[config.mk]
export PLATFORM = asap7
export DESIGN_NAME = iq_deframer_flat
export DESIGN_NICKNAME = d
export VERILOG_FILES = /design/src/rtl/iq_deframer_pkg.sv /design/src/rtl/iq_deframer_if.sv /design/src/rtl/iq_deframer_iq_sample_expander.sv /design/src/rtl/iq_deframer.sv /design/src/flat_wrapper.sv
export SDC_FILE = /design/constraint.sdc
export NUM_CORES = 1
export LEC_CHECK = 0
export BUFFER_PORTS_ARGS = -buffer_cell BUFx4_ASAP7_75t_R
export CELL_PAD_IN_SITES_DETAIL_PLACEMENT = 1
export CELL_PAD_IN_SITES_GLOBAL_PLACEMENT = 1
export CORE_AREA = 3 3 16.7 16.9
export CORNER = TC
export DETAILED_ROUTE_END_ITERATION = 6
export DIE_AREA = 0 0 19.7 19.9
export MAX_ROUTING_LAYER = M5
export PLACE_DENSITY = 0.95
export SKIP_LAST_GASP = 1
export SLEW_MARGIN = 20
export SYNTH_ARGS = -nofsm -noshare
export SYNTH_HDL_FRONTEND = slang
export SYNTH_SLANG_ARGS = --single-unit
[constraint.sdc]
# times in ps, capacitances in fF
create_clock -name clk -period 810 [get_ports clk]
set_input_delay 121.5 -clock clk [delete_from_list [all_inputs] [get_ports clk]]
set_output_delay 121.5 -clock clk [all_outputs]
set_load 5 [all_outputs]
[src/rtl/iq_deframer_pkg.sv]
`default_nettype none
// ============================================================================
// Module      : system_parameters (package)
// Description : Shared constants, header field positions and the deframer
//               state encoding for the IQ deframer.
// Revision    : 1.0 - initial release
// ============================================================================
package system_parameters;

    localparam int unsigned c_FRAME_PAYLOAD_WORDS_DEFAULT = 8;
    localparam logic [7:0]  c_COMMA_DEFAULT               = 8'hBC;

    // Header word layout: {COMMA, factor, control, reserved zero}
    localparam int unsigned c_HDR_COMMA_MSB  = 31;
    localparam int unsigned c_HDR_COMMA_LSB  = 24;
    localparam int unsigned c_HDR_FACTOR_MSB = 23;
    localparam int unsigned c_HDR_FACTOR_LSB = 20;
    localparam int unsigned c_HDR_CTRL_MSB   = 19;
    localparam int unsigned c_HDR_CTRL_LSB   = 16;
    localparam int unsigned c_HDR_RSVD_MSB   = 15;
    localparam int unsigned c_HDR_RSVD_LSB   = 0;

    typedef enum logic [1:0] {
        ST_HUNT    = 2'd0,
        ST_PAYLOAD = 2'd1,
        ST_HEADER  = 2'd2
    } deframer_state_t;

    function automatic logic is_header(input logic [31:0] word, input logic [7:0] comma);
        return (word[c_HDR_COMMA_MSB:c_HDR_COMMA_LSB] == comma) &&
               (word[c_HDR_RSVD_MSB:c_HDR_RSVD_LSB] == '0);
    endfunction

endpackage
`default_nettype wire

[src/rtl/iq_deframer_if.sv]
`default_nettype none
// ============================================================================
// Module      : iq_deframer_if
// Description : Input word stream and reconstructed sample stream of the
//               IQ deframer, plus its lock status.
// Revision    : 1.0 - initial release
// ============================================================================
interface iq_deframer_if;

    logic        inValid;
    logic        inReady;
    logic [31:0] inData;
    logic        outValid;
    logic        outReady;
    logic [31:0] outData;
    logic [3:0]  outScalingFactor;
    logic [3:0]  outControlData;
    logic        outFirst;
    logic        locked;
    logic [7:0]  syncErrCount;

    modport master (
        output inValid, inData, outReady,
        input  inReady, outValid, outData, outScalingFactor, outControlData,
               outFirst, locked, syncErrCount
    );

    modport slave (
        input  inValid, inData, outReady,
        output inReady, outValid, outData, outScalingFactor, outControlData,
               outFirst, locked, syncErrCount
    );

endinterface
`default_nettype wire

[src/rtl/iq_deframer_iq_sample_expander.sv]
`default_nettype none
// ============================================================================
// Module      : iq_sample_expander
// Description : Expands one signed 8-bit component to 16 bits, scaled by
//               2^factor with saturation to the 16-bit signed range.
// Revision    : 1.0 - initial release
// ============================================================================
module iq_sample_expander (
    input  wire logic [7:0]  i_component,
    input  wire logic [3:0]  i_factor,
    output logic      [15:0] o_sample
);

    // 8-bit value shifted by up to 15 fits in 23 bits; 24 leaves headroom
    logic signed [23:0] w_ext;
    logic signed [23:0] w_shifted;

    assign w_ext     = {{16{i_component[7]}}, i_component};
    assign w_shifted = w_ext <<< i_factor;

    always_comb begin
        o_sample = w_shifted[15:0];
        if (w_shifted > 24'sd32767) begin
            o_sample = 16'h7FFF;
        end else if (w_shifted < -24'sd32768) begin
            o_sample = 16'h8000;
        end
    end

endmodule
`default_nettype wire

[src/rtl/iq_deframer.sv]
`default_nettype none
// ============================================================================
// Module      : iq_deframer
// Description : Aligns to COMMA-headed frames, unpacks two 8-bit IQ samples
//               per payload word and emits scaled 16-bit IQ samples.
// Revision    : 1.0 - initial release
// ============================================================================
module iq_deframer
    import system_parameters::*;
#(
    parameter int unsigned FRAME_PAYLOAD_WORDS = c_FRAME_PAYLOAD_WORDS_DEFAULT,
    parameter logic [7:0]  COMMA               = c_COMMA_DEFAULT
) (
    input wire logic     clk,
    input wire logic     rst,
    iq_deframer_if.slave bus
);

    localparam int unsigned           c_CNT_W     = (FRAME_PAYLOAD_WORDS > 1) ? $clog2(FRAME_PAYLOAD_WORDS) : 1;
    localparam logic [c_CNT_W-1:0]    c_LAST_WORD = c_CNT_W'(FRAME_PAYLOAD_WORDS - 1);

    deframer_state_t    r_state;
    logic [c_CNT_W-1:0] r_word_cnt;
    logic [3:0]         r_factor;
    logic [3:0]         r_control;
    logic               r_locked;
    logic [7:0]         r_sync_err;

    logic [31:0]        r_hold_word;
    logic               r_hold_valid;
    logic               r_hold_phase;
    logic               r_hold_first;

    logic               r_out_valid;
    logic [31:0]        r_out_data;
    logic [3:0]         r_out_factor;
    logic [3:0]         r_out_control;
    logic               r_out_first;

    logic               w_out_can;
    logic               w_in_ready;
    logic               w_accept;
    logic               w_accept_payload;
    logic               w_is_header;
    logic               w_src_valid;
    logic               w_out_load;
    logic [31:0]        w_src_word;
    logic               w_src_phase;
    logic               w_src_first;
    logic [7:0]         w_sel_i;
    logic [7:0]         w_sel_q;
    logic [15:0]        w_sample_i;
    logic [15:0]        w_sample_q;

    assign w_out_can = !r_out_valid || bus.outReady;

    // Headers are only taken with the hold empty; payload may refill the
    // hold in the same cycle its last sample moves to the output.
    assign w_in_ready = !rst &&
                        (!r_hold_valid ||
                         ((r_state == ST_PAYLOAD) && r_hold_phase && w_out_can));

    assign w_accept         = bus.inValid && w_in_ready;
    assign w_accept_payload = w_accept && (r_state == ST_PAYLOAD);
    assign w_is_header      = is_header(bus.inData, COMMA);

    always_comb begin
        w_src_word  = r_hold_word;
        w_src_phase = r_hold_phase;
        w_src_first = r_hold_first && !r_hold_phase;
        if (!r_hold_valid) begin
            // Empty hold: sample 0 goes straight from the input to the output
            w_src_word  = bus.inData;
            w_src_phase = 1'b0;
            w_src_first = (r_word_cnt == '0);
        end
    end

    assign w_src_valid = r_hold_valid || w_accept_payload;
    assign w_out_load  = w_src_valid && w_out_can;
    assign w_sel_i     = w_src_phase ? w_src_word[15:8] : w_src_word[31:24];
    assign w_sel_q     = w_src_phase ? w_src_word[7:0]  : w_src_word[23:16];

    iq_sample_expander u_expand_i (
        .i_component (w_sel_i),
        .i_factor    (r_factor),
        .o_sample    (w_sample_i)
    );

    iq_sample_expander u_expand_q (
        .i_component (w_sel_q),
        .i_factor    (r_factor),
        .o_sample    (w_sample_q)
    );

    always_ff @(posedge clk) begin
        if (rst) begin
            r_state    <= ST_HUNT;
            r_word_cnt <= '0;
            r_factor   <= '0;
            r_control  <= '0;
            r_locked   <= 1'b0;
            r_sync_err <= '0;
        end else if (w_accept) begin
            case (r_state)
                ST_HUNT: begin
                    if (w_is_header) begin
                        r_factor   <= bus.inData[c_HDR_FACTOR_MSB:c_HDR_FACTOR_LSB];
                        r_control  <= bus.inData[c_HDR_CTRL_MSB:c_HDR_CTRL_LSB];
                        r_word_cnt <= '0;
                        r_locked   <= 1'b1;
                        r_state    <= ST_PAYLOAD;
                    end
                end
                ST_PAYLOAD: begin
                    if (r_word_cnt == c_LAST_WORD) begin
                        r_word_cnt <= '0;
                        r_state    <= ST_HEADER;
                    end else begin
                        r_word_cnt <= r_word_cnt + c_CNT_W'(1);
                    end
                end
                ST_HEADER: begin
                    if (w_is_header) begin
                        r_factor  <= bus.inData[c_HDR_FACTOR_MSB:c_HDR_FACTOR_LSB];
                        r_control <= bus.inData[c_HDR_CTRL_MSB:c_HDR_CTRL_LSB];
                        r_state   <= ST_PAYLOAD;
                    end else begin
                        r_locked <= 1'b0;
                        if (r_sync_err != 8'hFF) begin
                            r_sync_err <= r_sync_err + 8'd1;
                        end
                        r_state <= ST_HUNT;
                    end
                end
                default: r_state <= ST_HUNT;
            endcase
        end
    end

    always_ff @(posedge clk) begin
        if (rst) begin
            r_hold_word   <= '0;
            r_hold_valid  <= 1'b0;
            r_hold_phase  <= 1'b0;
            r_hold_first  <= 1'b0;
            r_out_valid   <= 1'b0;
            r_out_data    <= '0;
            r_out_factor  <= '0;
            r_out_control <= '0;
            r_out_first   <= 1'b0;
        end else begin
            if (r_hold_valid) begin
                if (w_out_load) begin
                    if (!r_hold_phase) begin
                        r_hold_phase <= 1'b1;
                    end else begin
                        r_hold_valid <= w_accept_payload;
                        r_hold_word  <= bus.inData;
                        r_hold_phase <= 1'b0;
                        r_hold_first <= (r_word_cnt == '0);
                    end
                end
            end else if (w_accept_payload) begin
                r_hold_valid <= 1'b1;
                r_hold_word  <= bus.inData;
                r_hold_phase <= w_out_load;
                r_hold_first <= (r_word_cnt == '0);
            end

            if (w_out_load) begin
                r_out_valid   <= 1'b1;
                r_out_data    <= {w_sample_i, w_sample_q};
                r_out_factor  <= r_factor;
                r_out_control <= r_control;
                r_out_first   <= w_src_first;
            end else if (bus.outReady) begin
                r_out_valid <= 1'b0;
            end
        end
    end

    assign bus.inReady          = w_in_ready;
    assign bus.outValid         = r_out_valid;
    assign bus.outData          = r_out_data;
    assign bus.outScalingFactor = r_out_factor;
    assign bus.outControlData   = r_out_control;
    assign bus.outFirst         = r_out_first;
    assign bus.locked           = r_locked;
    assign bus.syncErrCount     = r_sync_err;

endmodule
`default_nettype wire

[src/flat_wrapper.sv]
// flat-port wrapper written by rule: the top's interface ports become plain ports
module iq_deframer_flat import system_parameters::*;
#(
    parameter int unsigned FRAME_PAYLOAD_WORDS = c_FRAME_PAYLOAD_WORDS_DEFAULT,
    parameter logic [7:0]  COMMA               = c_COMMA_DEFAULT
)
  (clk, rst, bus_inValid, bus_inData, bus_outReady, bus_inReady, bus_outValid, bus_outData, bus_outScalingFactor, bus_outControlData, bus_outFirst, bus_locked, bus_syncErrCount);
  iq_deframer_if bus_i ();
  input wire logic clk;
  input wire logic rst;
  input wire logic [$bits(bus_i.inValid)-1:0] bus_inValid;
  input wire logic [$bits(bus_i.inData)-1:0] bus_inData;
  input wire logic [$bits(bus_i.outReady)-1:0] bus_outReady;
  output wire logic [$bits(bus_i.inReady)-1:0] bus_inReady;
  output wire logic [$bits(bus_i.outValid)-1:0] bus_outValid;
  output wire logic [$bits(bus_i.outData)-1:0] bus_outData;
  output wire logic [$bits(bus_i.outScalingFactor)-1:0] bus_outScalingFactor;
  output wire logic [$bits(bus_i.outControlData)-1:0] bus_outControlData;
  output wire logic [$bits(bus_i.outFirst)-1:0] bus_outFirst;
  output wire logic [$bits(bus_i.locked)-1:0] bus_locked;
  output wire logic [$bits(bus_i.syncErrCount)-1:0] bus_syncErrCount;
  assign bus_i.inValid = bus_inValid;
  assign bus_i.inData = bus_inData;
  assign bus_i.outReady = bus_outReady;
  assign bus_inReady = bus_i.inReady;
  assign bus_outValid = bus_i.outValid;
  assign bus_outData = bus_i.outData;
  assign bus_outScalingFactor = bus_i.outScalingFactor;
  assign bus_outControlData = bus_i.outControlData;
  assign bus_outFirst = bus_i.outFirst;
  assign bus_locked = bus_i.locked;
  assign bus_syncErrCount = bus_i.syncErrCount;
  iq_deframer #(.FRAME_PAYLOAD_WORDS(FRAME_PAYLOAD_WORDS), .COMMA(COMMA)) u_core (.clk(clk), .rst(rst), .bus(bus_i));
endmodule
=== After elaboration in Yosys (flattened, before gate mapping) ===
Index checks and enable logic that the tools add are counted.

* Add/sub/neg operators: 2
* Magnitude comparators: 4
* Eq/ne operators: 10
* Shift-type cells: 2
* Muxes and demuxes: 37
* Bitwise operators: 1
* Reductions and logical operators: 30

{| class="wikitable"
|+ Operators by type and width
! kind !! count
|-
| two-way mux 32 bit || 5
|-
| two-way mux 16 bit || 4
|-
| greater-than comparator 24 x 16 -> 1 bit (second input constant) || 2
|-
| < comparator 24 x 16 -> 1 bit (second input constant) || 2
|-
| <<< shifter 8 x 4 -> 24 bit || 2
|-
| two-way mux 1 bit || 19
|-
| zero test 16 bit || 1
|-
| two-way mux 8 bit || 2
|-
| AND reduction 3 bit || 4
|-
| adder 8 x 1 -> 8 bit (second input constant) || 1
|-
| == test 8 bit (second input constant) || 1
|-
| logical AND 1 bit || 8
|-
| inequality test 2 bit (second input constant) || 4
|-
| inequality test 8 bit (second input constant) || 1
|-
| AND reduction 4 bit || 2
|-
| nonzero test 2 bit || 4
|-
| two-way mux 3 bit || 2
|-
| one-hot mux 2 bit (3 select lines) || 1
|-
| one-hot mux 3 bit (2 select lines) || 1
|-
| zero test 1 bit || 4
|-
| two-way mux 2 bit || 2
|-
| adder 3 x 1 -> 3 bit (second input constant) || 1
|-
| == test 3 bit (second input constant) || 1
|-
| zero test 3 bit || 1
|-
| 9 further kinds || 11
|}

* Flip-flop bits (word level): 99
* Bits of input ports: 36
* Logic and storage cells: 101

=== Logic depth before layout (Yosys ltp) ===
Gate-level depths: netlist of the first run.

* Depth after elaboration: 11
* Depth in mapped cells: 12

=== Hierarchy ===
Synthesis of the first run repeated with hierarchy kept, for this count alone.

* Cells, all modules: 778
* Area, all modules: 94.916 um2

{| class="wikitable"
|+ Modules (own cells, without submodules)
! module !! instances !! cells each !! area each (um2) !! sequential area each (um2)
|-
| iq_deframer || 1 || 514 || 66.222 || 28.868
|-
| iq_sample_expander || 2 || 132 || 14.347 || 0.000
|}

=== Least setup slack after synthesis of the first run ===
No wires, ideal clock.

* Kind: input to register
* Start point: input rst
* End point: register u_core.r_hold_first
* Arrival: 394.1 ps
* Data required time: 789.9 ps
* Slack: 395.7 ps
* Cell stages on the path: 10
* Path buffers: 4
* Cells stage by stage: BUFx2 -> INVx1 -> OA211x2 -> BUFx6f -> AND2x4 -> NAND2x1 -> AO21x1 -> BUFx6f -> BUFx2 -> OA211x2

* Cells in the longest elaborated chain, start to end: 8
* Elaborated cells between the ends (all ways): 9

{| class="wikitable"
|+ Ends and longest elaborated chain
! element !! line !! source
|-
| start: declaration || flat_wrapper.sv:10 || <nowiki>input wire logic rst;</nowiki>
|-
| zero test 1 bit (*) || iq_deframer.sv:59 || <nowiki>assign w_in_ready = !rst &&</nowiki>
|-
| logical AND 1 bit (*) || iq_deframer.sv:59 ||
|-
| via bus_inReady || flat_wrapper.sv:14 || <nowiki>output wire logic [$bits(bus_i.inReady)-1:0] bus_inReady;</nowiki>
|-
| logical AND 1 bit (*) || iq_deframer.sv:63 || <nowiki>assign w_accept = bus.inValid && w_in_ready;</nowiki>
|-
| logical AND 1 bit (*) || iq_deframer.sv:64 || <nowiki>assign w_accept_payload = w_accept && (r_state == ST_PAYLOAD);</nowiki>
|-
| logical OR 1 bit || iq_deframer.sv:79 || <nowiki>assign w_src_valid = r_hold_valid || w_accept_payload;</nowiki>
|-
| logical AND 1 bit || iq_deframer.sv:80 || <nowiki>assign w_out_load = w_src_valid && w_out_can;</nowiki>
|-
| inequality test 2 bit (no source line) || -- ||
|-
| AND reduction 3 bit (no source line) (*) || -- ||
|-
| end signal: assignment || iq_deframer.sv:161 || <nowiki>r_hold_first <= (r_word_cnt == '0);</nowiki>
|-
| end signal: assignment || iq_deframer.sv:168 || <nowiki>r_hold_first <= (r_word_cnt == '0);</nowiki>
|-
| end: declaration || iq_deframer.sv:32 || <nowiki>logic r_hold_first;</nowiki>
|}

The timed path passes the listed nets; every way through them passes the cells marked *.
A chain may end at the register's enable or synchronous reset.

=== Worst setup path after layout of the first run ===
* Start point: register u_core.r_hold_phase
* End point: register u_core.r_hold_word[19]

* Cells in the longest elaborated chain, start to end: 10
* Elaborated cells between the ends (all ways): 12

{| class="wikitable"
|+ Ends and longest elaborated chain
! element !! line !! source
|-
| start: declaration || iq_deframer.sv:31 || <nowiki>logic r_hold_phase;</nowiki>
|-
| start signal: assignment || iq_deframer.sv:167 || <nowiki>r_hold_phase <= w_out_load;</nowiki>
|-
| logical AND 1 bit (2 in a row) || iq_deframer.sv:61 || <nowiki>((r_state == ST_PAYLOAD) && r_hold_phase && w_out_can));</nowiki>
|-
| logical OR 1 bit || iq_deframer.sv:60 || <nowiki>(!r_hold_valid ||</nowiki>
|-
| logical AND 1 bit || iq_deframer.sv:59 ||
|-
| logical AND 1 bit || iq_deframer.sv:63 ||
|-
| logical AND 1 bit || iq_deframer.sv:64 ||
|-
| logical OR 1 bit || iq_deframer.sv:79 ||
|-
| logical AND 1 bit || iq_deframer.sv:80 ||
|-
| inequality test 2 bit (no source line) || -- ||
|-
| AND reduction 3 bit (no source line) (*) || -- ||
|-
| end signal: assignment || iq_deframer.sv:159 || <nowiki>r_hold_word <= bus.inData;</nowiki>
|-
| end signal: assignment || iq_deframer.sv:166 || <nowiki>r_hold_word <= bus.inData;</nowiki>
|-
| end: declaration || iq_deframer.sv:29 || <nowiki>logic [31:0] r_hold_word;</nowiki>
|}

Mark *: on every way between the ends. The rest lies on a longest branch, timed or not.

==> flow_summary.yaml, run 1 <==
synthesis:
  syn_nets: 747
  ys_warn_count: 1
  synth-seq-area-share: 0.311
  ys_seq_elements: 99
  syn_area_sq_um: 93.0
  synthCells: 711
  syn_area_per_cell_sq_um: 0.131
  ys_types: 45
  async_flop_share: 0
  synthFlopType: "DFFHQNx1"
layout:
  final_core_util: 0.552
  layout_commonest_cell: "DFFHQNx1"
  nNetsFinal: 795
  final_cell_count_no_fill: 864
  antenna_cells: 0
  register_area_sq_um: 28.9
  fill_cells: 1269
  stdcell_area_sq_um: 102
  layout_common_cells: "DFFHQNx1 (98), BUFx4 (96), NAND2x1 (84)"
  multi_input_area_sq_um: 54.4
  drive_gt1_frac: 0.420
  syn_to_final_growth_pct: 9.60
global_routing:
  grt_pass1_vias: 6482
  grt.total_usage: 0.0882
  grt_pass1_wl_um: 3500
  gr-total-overflow: 0
  grt_max_degree: 88
critical_path:
  start_kind: "register"
  cp_cell_sequence: "INVx8 -> AO21x1 -> OA211x2 -> AND2x4 -> NAND2x1 -> AO21x2 -> BUFx3 -> NAND2x1 -> OA211x2"
  critical_path.max_fanout: 45
  slowest_stage: "DFFHQNx1"
  critPathArrivalTime_ps: 614
  max_stage_delay_ps: 132
  crit_path_end_kind: "register"
  cpLargestDelayFamily: "compound AO/OA/AOI/OAI gates"
  critPathRequiredTime_ps: 874
  crit_type: "reg2reg"
  path_buf_inv: 2
timing:
  relSlewSlack: 0.365
  rsz0062_at_grt: "no"
  worst_slew_pin_slew_ps: 203
  post-route-period-util: 0.679
  fin_skew_ps: 5.01
  setup_viol: 0
  fin_setup_tns_ps: 0
  setup_slack_ps: 260
  period_needed_ps: 550
  max_freq_mhz: 1820
  hold_viol_final: 0
  drv_slew: 0
  whs_ps: 62.4
clocking:
  cts_resized: 0
  cts_sinks: 99
  cts_setup_buffers: 0
  cts_root_buf: "BUFx4"
  cts_buffers: 9
  ctsHoldBuffers: 0
  clockBufferDepth: 2
  path_clk_slew_ps: 29
  clk_latency_ps: 68
  cts_htree_levels: 3
  cts_tree: "built"
drt:
  vias: 6786
  drt-total-wl_um: 2230
  drt_first_pass_iters: 4
  wire_per_inst_um: 2.58
  drc: 0
  ant_nets: 0
  first_iter_violations: 198
  via_per_inst: 7.85
power:
  p_int_uw: 220
  switchingPower_uw: 63.7
  irDropWorstVdd_mv: 1.20
  power_uw: 284
  seqPwrFrac: 0.505
  p_leak_nw: 101
  clockPowerShare: 0.404
  comb_power_share: 0.091
  p_per_area_mw_per_mm2: 2790
  p_sw_frac: 0.224
placement:
  dp_hpwl_um: 1720
  dpl_cell_area_sq_um: 99.2
  port_buffers: 87
  dp_slack_ps: 239
  routabilityCongestion: 0.600
  place_inst: 848
die:
  rows: 50
  die_y_um: 19.9
  core_area_sq_um: 184
  dieArea_sq_um: 392
  ios: 88
  fp.dieW_um: 19.7
  start_util: 0.504
job:
  drv_cap: 0
run_status:
  status: "completed"
hold_path:
  worstHoldPathType: "reg2reg"
-- cell type report --
| class | instances | area share |
|---|---|---|
| inverters | 76 | 0.0338 |
| multi-input cells | 478 | 0.534 |
| clock buffers | 14 | 0.0246 |
| repair buffers | 95 | 0.0940 |
| well taps | 100 | 0.0286 |
| clock inverters | 2 | 0.00172 |
| flip-flops and latches | 99 | 0.283 |
-- metal layers --
| metal | GRT usage | vias up | wire (um) |
|---|---|---|---|
| M1 | - | 2653 | - |
| M2 | 0.146 | 3745 | 867 |
| M3 | 0.139 | 343 | 1100 |
| M4 | 0.0293 | 45 | 224 |
| M5 | 0.0134 | 0 | 31 |
| M6 | - | 0 | 0 |
| M7 | - | - | 0 |
-- Yosys cell counts, drive strengths merged (2+ instances only) --
cell type | instances | area [sq um]
AOI22 | 4 | 0.583
AND3 | 17 | 1.49
OR2 | 8 | 0.700
OA211 | 65 | 7.58
NOR2 | 15 | 1.31
DFFHQN | 99 | 28.9
OR4 | 7 | 0.714
AO32 | 25 | 2.93
AND5 | 2 | 0.583
OA21 | 47 | 4.80
OA31 | 8 | 1.75
AOI21 | 20 | 2.33
AOI211 | 3 | 0.525
BUF | 58 | 6.30
AND2 | 47 | 4.58
AOI221 | 8 | 1.63
INV | 76 | 3.43
OAI21 | 8 | 0.933
AO221 | 16 | 2.33
AO22 | 4 | 0.525
OAI22 | 3 | 0.437
AO222 | 2 | 0.350
NAND2 | 86 | 7.64
OR5 | 3 | 0.350
OR3 | 12 | 1.05
AO21 | 39 | 3.43
AO211 | 19 | 4.43
AND4 | 5 | 0.525
-- power by group through the flow --
stage	sequential (mW)	combinational [mW]	clock, mW
after CTS	0.143	0.0256	0.115
after detailed placement	0.150	0.0255	0
final	0.143	0.0257	0.115
after floorplan	0.150	0.0181	0
after global routing	0.143	0.0268	0.119
after global placement	0.150	0.0251	0
-- registers in the layout (all words and copies together), names as in the netlist --
register / count
u_core.r_word_cnt: 3
u_core.r_hold_word: 32
u_core.bus.outValid: 1
u_core.r_hold_phase: 1
u_core.bus.outScalingFactor: 4
u_core.bus.outData: 32
u_core.r_hold_first: 1
u_core.r_control: 4
u_core.bus.syncErrCount: 8
u_core.r_state: 2
u_core.bus.outControlData: 4
u_core.bus.outFirst: 1
u_core.bus.locked: 1
u_core.r_hold_valid: 1
u_core.r_factor: 4
-- logic make-up after synthesis --
logic type,synth area share
buffers and inverters,0.105
DFF,0.311
AOI/OAI and AO/OA,0.376
xor gates and xnor gates,0.00173
and+or+nand+nor,0.207
-- path summary, 6_finish.rpt --
kind	start	to	slack, ps	cells after the start
setup / recovery	u_core.r_hold_phase$_SDFFE_PP0P_	u_core.r_hold_word[19]$_SDFFE_PP0P_	260	9
hold / removal	u_core.bus.outData[3]$_SDFFE_PP0P_	u_core.bus.outData[3]$_SDFFE_PP0P_	62	1
setup reg to reg	u_core.r_hold_phase$_SDFFE_PP0P_	u_core.r_hold_word[19]$_SDFFE_PP0P_	260	9
hold reg to reg	u_core.bus.outData[3]$_SDFFE_PP0P_	u_core.bus.outData[3]$_SDFFE_PP0P_	62	1
(Power assumes the default switching activity.)
==> run 2: changes to the inputs <==
--- a/config.mk
+++ b/config.mk
@@ -5,15 +5,16 @@
 export SDC_FILE = /design/constraint.sdc
 export NUM_CORES = 1
 export LEC_CHECK = 0
+export ABC_AREA = 1
 export BUFFER_PORTS_ARGS = -buffer_cell BUFx4_ASAP7_75t_R
 export CELL_PAD_IN_SITES_DETAIL_PLACEMENT = 1
 export CELL_PAD_IN_SITES_GLOBAL_PLACEMENT = 1
-export CORE_AREA = 3 3 16.7 16.9
+export CORE_AREA = 3 3 18.6 18.8
 export CORNER = TC
 export DETAILED_ROUTE_END_ITERATION = 6
-export DIE_AREA = 0 0 19.7 19.9
+export DIE_AREA = 0 0 21.6 21.8
 export MAX_ROUTING_LAYER = M5
-export PLACE_DENSITY = 0.95
+export PLACE_DENSITY = 0.87
 export SKIP_LAST_GASP = 1
 export SLEW_MARGIN = 20
 export SYNTH_ARGS = -nofsm -noshare
==> constraint.sdc (replaced) <==
# times in ps, capacitances in fF
create_clock -name clk -period 459 [get_ports clk]
set_input_delay 68.85 -clock clk [delete_from_list [all_inputs] [get_ports clk]]
set_output_delay 68.85 -clock clk [all_outputs]
set_load 5 [all_outputs]
==> flow_summary.yaml, run 2 <==
clocking:
  cts_htree_levels: 3
  cts_buffers: 9
  cts_tree: "built"
  ctsHoldBuffers: 0
  cts_setup_buffers: 0
  path_clk_slew_ps: 32
  cts_sinks: 99
  cts_root_buf: "BUFx4"
  clockBufferDepth: 2
  cts_resized: 0
  clk_latency_ps: 69
layout:
  fill_cells: 1698
  nNetsFinal: 974
  antenna_cells: 0
  final_cell_count_no_fill: 1057
  syn_to_final_growth_pct: 11.0
  layout_commonest_cell: "AOI21x1"
  drive_gt1_frac: 0.271
  final_core_util: 0.467
  layout_common_cells: "AOI21x1 (144), INVx1 (132), DFFHQNx1 (98)"
  stdcell_area_sq_um: 112
run_status:
  status: "completed"
critical_path:
  r2r_end: "u_core.bus.outData[4]$_SDFFE_PP0P_"
  start_kind: "register"
  critPathArrivalTime_ps: 479
  r2r_start: "u_core.r_hold_phase$_SDFFE_PP0P_"
  crit_path_end_kind: "register"
  worstRegToRegCells: 13
  setup.worst_path.start: "u_core.r_hold_phase$_SDFFE_PP0P_"
  critPathRequiredTime_ps: 511
  critical_path.max_fanout: 10
  reg2reg_slack_ps: 31
  crit_type: "reg2reg"
global_routing:
  grt_pass1_wl_um: 3680
  gr-total-overflow: 0
  grt.total_usage: 0.0768
  grt_pass1_vias: 7052
  grt_max_degree: 51
synthesis:
  synth_comb_area_leader: "compound AO/OA/AOI/OAI gates"
  synthCells: 873
  synth_fa_ha_area_frac: 0
  syn_area_sq_um: 101
  synth_compound_area_frac: 0.383
  ys_top_cells_by_count: "AOI21x1 (144), INVx1 (132), DFFHQNx1 (99)"
  async_flop_share: 0
  syn_nets: 909
  synthSimpleGateAreaFrac: 0.211
  synth.top_cell.area_share: 0.287
  ys_seq_elements: 99
  synthFlopType: "DFFHQNx1"
  ys_warn_count: 1
  synth-seq-area-share: 0.287
  ys_types: 30
  yosys.area.top_type: "DFFHQNx1"
  yosys-top-cells-area: "DFFHQNx1 (29%), AOI21x1 (17%), OAI21x1 (9.7%)"
  synth_xor_area_frac: 0.00637
  syn_area_per_cell_sq_um: 0.115
  yosysMostFrequentCell: "AOI21x1"
job:
  drv_cap: 0
die:
  start_util: 0.421
  rows: 57
  core_area_sq_um: 239
  ios: 88
  dieArea_sq_um: 471
  die_y_um: 21.8
  fp.dieW_um: 21.6
timing:
  relSlewSlack: 0.385
  rsz0062_at_grt: "no"
  setup_viol: 0
  max_freq_mhz: 2340
  fin_setup_tns_ps: 0
  period_needed_ps: 428
  drv_slew: 0
  hold_viol_final: 0
  post-route-period-util: 0.932
  setup_slack_ps: 31.3
  fin_skew_ps: 6.43
  worst_slew_pin_slew_ps: 197
drt:
  drc: 0
  first_iter_violations: 156
  ant_nets: 0
  vias: 7261
  wire_per_inst_um: 2.15
  drt-total-wl_um: 2270
  drt_first_pass_iters: 4
  via_per_inst: 6.87
power:
  p_per_area_mw_per_mm2: 4120
  p_leak_nw: 107
  irDropWorstVdd_mv: 2.30
hold_path:
  hold_path_end: "u_core.r_factor[2]$_SDFFE_PP0P_"
  min_from: "bus_inData[22]"
  worstHoldPathType: "in2reg"
  whs_path_depth: 3
placement:
  dp_slack_ps: 37.1
  dpl_cell_area_sq_um: 110
  routabilityCongestion: 0.614
  dp_hpwl_um: 1840
  port_buffers: 87
  place_inst: 1041
[run 2: cell count changes after synthesis, sizes merged, moves of 15 or more]
cell,change
OA211,-32
INV,+62
OA21,-15
OAI21,+76
AOI21,+124
NOR2,+43
AO221,-16
AO32,-24
AO211,-19
[run 2: metal layers]
layer,GRT usage,vias to the layer above,wire [um]
M4,0.0235,61,183
M3,0.111,236,1040
M2,0.138,3979,966
M1,-,2985,-
M5,0.0159,0,84
M7,-,-,0
M6,-,0,0
[run 2: cell families (layout without fill, tap and decap cells)]
logic type / count (synthesis) / in the layout
AOI/OAI and AO/OA: 347 / 347
xor gates and xnor gates: 4 / 4
buffers and inverters: 193 / 263
DFF: 99 / 99
and+or+nand+nor: 230 / 230
[run 2: cell type report]
type,count,area (sq um),share of cell area
multi-input combinational,581,60.4,0.541
timing repair buffer,109,11.0,0.0983
tap,114,3.32,0.0298
clock buffer,12,1.40,0.0125
clock inverter,4,0.583,0.00522
sequential,99,28.9,0.259
inverter,138,6.14,0.0549
[run 2: per-stage QoR]
step	power, mW	hold slack, ps
2_1_floorplan	0.306	54.0
3_3_place_gp	0.319	54.9
3_5_place_dp	0.320	56.7
4_1_cts	0.463	23.2
5_1_grt	0.474	21.5
6_report	0.460	26.2
[run 2: critical path, stage by stage (launching register included)]
cell and delay (ps):
DFFHQNx1 88, INVx2 26, NAND2x2 31, BUFx3 36, OAI21x1 19, AOI21x1 23, OAI21x1 20, AOI21x1 23
NOR2x1 26, NAND2x1 18, OAI21x1 16, NAND2x1 18, AOI21x1 42, AOI21x1 22
[run 2: worst max-delay path by stage]
stage | slack [ps] | end | cells past startpoint
2_1_floorplan | 102 | u_core.bus.outData[1]$_SDFFE_PP0P_ | 14
3_3_place_gp | 43 | u_core.bus.outData[7]$_SDFFE_PP0P_ | 11
3_5_place_dp | 37 | u_core.bus.outData[4]$_SDFFE_PP0P_ | 13
4_1_cts | 33 | u_core.bus.outData[4]$_SDFFE_PP0P_ | 13
5_1_grt | 12 | u_core.bus.outData[4]$_SDFFE_PP0P_ | 13
6_report | 31 | u_core.bus.outData[4]$_SDFFE_PP0P_ | 13
[run 2: where the power goes]
| part | internal, mW | switching [mW] | leakage [nW] |
|---|---|---|---|
| Combinational | 0.0230 | 0.0319 | 83.0 |
| Clock | 0.0609 | 0.0910 | 2.21 |
| Sequential | 0.253 | 0.00000000937 | 21.7 |
| Total | 0.337 | 0.123 | 107 |
==> run 3: changes to the inputs <==
--- a/config.mk
+++ b/config.mk
@@ -13,7 +13,6 @@
 export CORNER = TC
 export DETAILED_ROUTE_END_ITERATION = 6
 export DIE_AREA = 0 0 21.6 21.8
-export MAX_ROUTING_LAYER = M5
 export PLACE_DENSITY = 0.87
 export SKIP_LAST_GASP = 1
 export SLEW_MARGIN = 20
==> flow_summary.yaml, run 3 (synthesis gave the netlist of run 2 again) <==
clocking:
  cts_buffers: 9
  cts_sinks: 99
  cts_tree: "built"
  cts_setup_buffers: 0
  cts_htree_levels: 3
  path_clk_slew_ps: 31
  clockBufferDepth: 2
  clk_latency_ps: 69
  ctsHoldBuffers: 0
  cts_root_buf: "BUFx4"
  cts_resized: 0
power:
  irDropWorstVdd_mv: 1.62
  p_per_area_mw_per_mm2: 4080
  p_leak_nw: 107
die:
  rows: 57
  start_util: 0.421
  fp.dieW_um: 21.6
  dieArea_sq_um: 471
  die_y_um: 21.8
  core_area_sq_um: 239
  ios: 88
job:
  drv_cap: 0
run_status:
  status: "completed"
layout:
  nNetsFinal: 974
  drive_gt1_frac: 0.271
  stdcell_area_sq_um: 111
  fill_cells: 1651
  layout_common_cells: "AOI21x1 (144), INVx1 (132), DFFHQNx1 (98)"
  layout_commonest_cell: "AOI21x1"
  syn_to_final_growth_pct: 10.7
  final_cell_count_no_fill: 1057
  final_core_util: 0.466
  antenna_cells: 0
timing:
  fin_skew_ps: 6.04
  setup_viol: 0
  drv_slew: 0
  post-route-period-util: 0.934
  setup_slack_ps: 30.1
  worst_slew_pin_slew_ps: 203
  relSlewSlack: 0.365
  max_freq_mhz: 2330
  rsz0062_at_grt: "no"
  fin_setup_tns_ps: 0
  period_needed_ps: 429
  hold_viol_final: 0
critical_path:
  critPathRequiredTime_ps: 511
  worstRegToRegCells: 13
  setup.worst_path.start: "u_core.r_hold_phase$_SDFFE_PP0P_"
  r2r_end: "u_core.bus.outData[5]$_SDFFE_PP0P_"
  crit_type: "reg2reg"
  start_kind: "register"
  reg2reg_slack_ps: 30
  crit_path_end_kind: "register"
  critPathArrivalTime_ps: 481
  critical_path.max_fanout: 10
  r2r_start: "u_core.r_hold_phase$_SDFFE_PP0P_"
drt:
  drt_first_pass_iters: 4
  vias: 7149
  ant_nets: 0
  via_per_inst: 6.76
  drt-total-wl_um: 2240
  first_iter_violations: 156
  drc: 0
  wire_per_inst_um: 2.12
global_routing:
  gr-total-overflow: 0
  grt.total_usage: 0.0581
  grt_pass1_vias: 6891
  grt_pass1_wl_um: 3600
  grt_max_degree: 51
hold_path:
  worstHoldPathType: "in2reg"
  min_from: "bus_inData[22]"
  whs_path_depth: 3
  hold_path_end: "u_core.r_factor[2]$_SDFFE_PP0P_"
placement:
  port_buffers: 87
  dp_hpwl_um: 1830
  routabilityCongestion: 0.565
  place_inst: 1041
  dp_slack_ps: 37.6
  dpl_cell_area_sq_um: 110
run 3: changes by cell type in the layout (fill, tap and decap cells not counted):
| cell | before | now |
|---|---|---|
| BUFx10 | 2 | 1 |
| INVx3 | 3 | 2 |
| BUFx4f | 0 | 1 |
| INVx5 | 0 | 2 |
| CKINVDCx5p33 | 1 | 0 |
run 3: worst max path at each step:
stage	to	cells past startpoint
floorplan	u_core.bus.outData[1]$_SDFFE_PP0P_	14
global placement	u_core.bus.outData[7]$_SDFFE_PP0P_	11
detailed placement	u_core.bus.outData[5]$_SDFFE_PP0P_	13
CTS	u_core.bus.outData[5]$_SDFFE_PP0P_	13
global route	u_core.bus.outData[22]$_SDFFE_PP0P_	12
finish	u_core.bus.outData[5]$_SDFFE_PP0P_	13
run 3: stage by stage:
stage	total power, mW	hold WS, ps
detailed placement	0.320	55.5
CTS	0.458	21.9
global placement	0.319	54.9
floorplan	0.306	54.0
global route	0.467	20.0
finish	0.455	25.1
run 3: routing by layer:
| metal | track usage | wire, um | up-vias |
|---|---|---|---|
| M1 | - | - | 2985 |
| M2 | 0.134 | 937 | 3877 |
| M3 | 0.107 | 1010 | 228 |
| M4 | 0.0266 | 204 | 59 |
| M5 | 0.0173 | 86 | 0 |
| M6 | 0 | 0 | 0 |
| M7 | 0 | 0 | - |
run 3: final cells by class:
class                      instances  area [sq um]  share of cell area
inverter                         138          6.14              0.0551
clock buffer                      12          1.31              0.0118
tap                              114          3.32              0.0298
clock inverter                     4         0.394             0.00353
timing repair buffer             109          11.0              0.0985
sequential                        99          28.9               0.259
multi-input combinational        581          60.4               0.542
run 3: power by group:
part | total, mW | internal [mW] | switching [mW] | leakage, nW
Sequential | 0.253 | 0.253 | 0.00000000934 | 21.7
Clock | 0.147 | 0.0560 | 0.0908 | 2.07
Combinational | 0.0550 | 0.0230 | 0.0319 | 83.0
Total | 0.455 | 0.332 | 0.123 | 107
run 3: critical path, stage by stage, from the launching register on:
cell and delay (ps):
DFFHQNx1 88, INVx2 27, NAND2x2 31, BUFx3 36
OAI21x1 19, AOI21x1 23, OAI21x1 21, AOI21x1 22
NOR2x1 24, NAND2x1 16, OAI21x1 16, NAND2x1 19
AOI21x1 42, AOI21x1 23
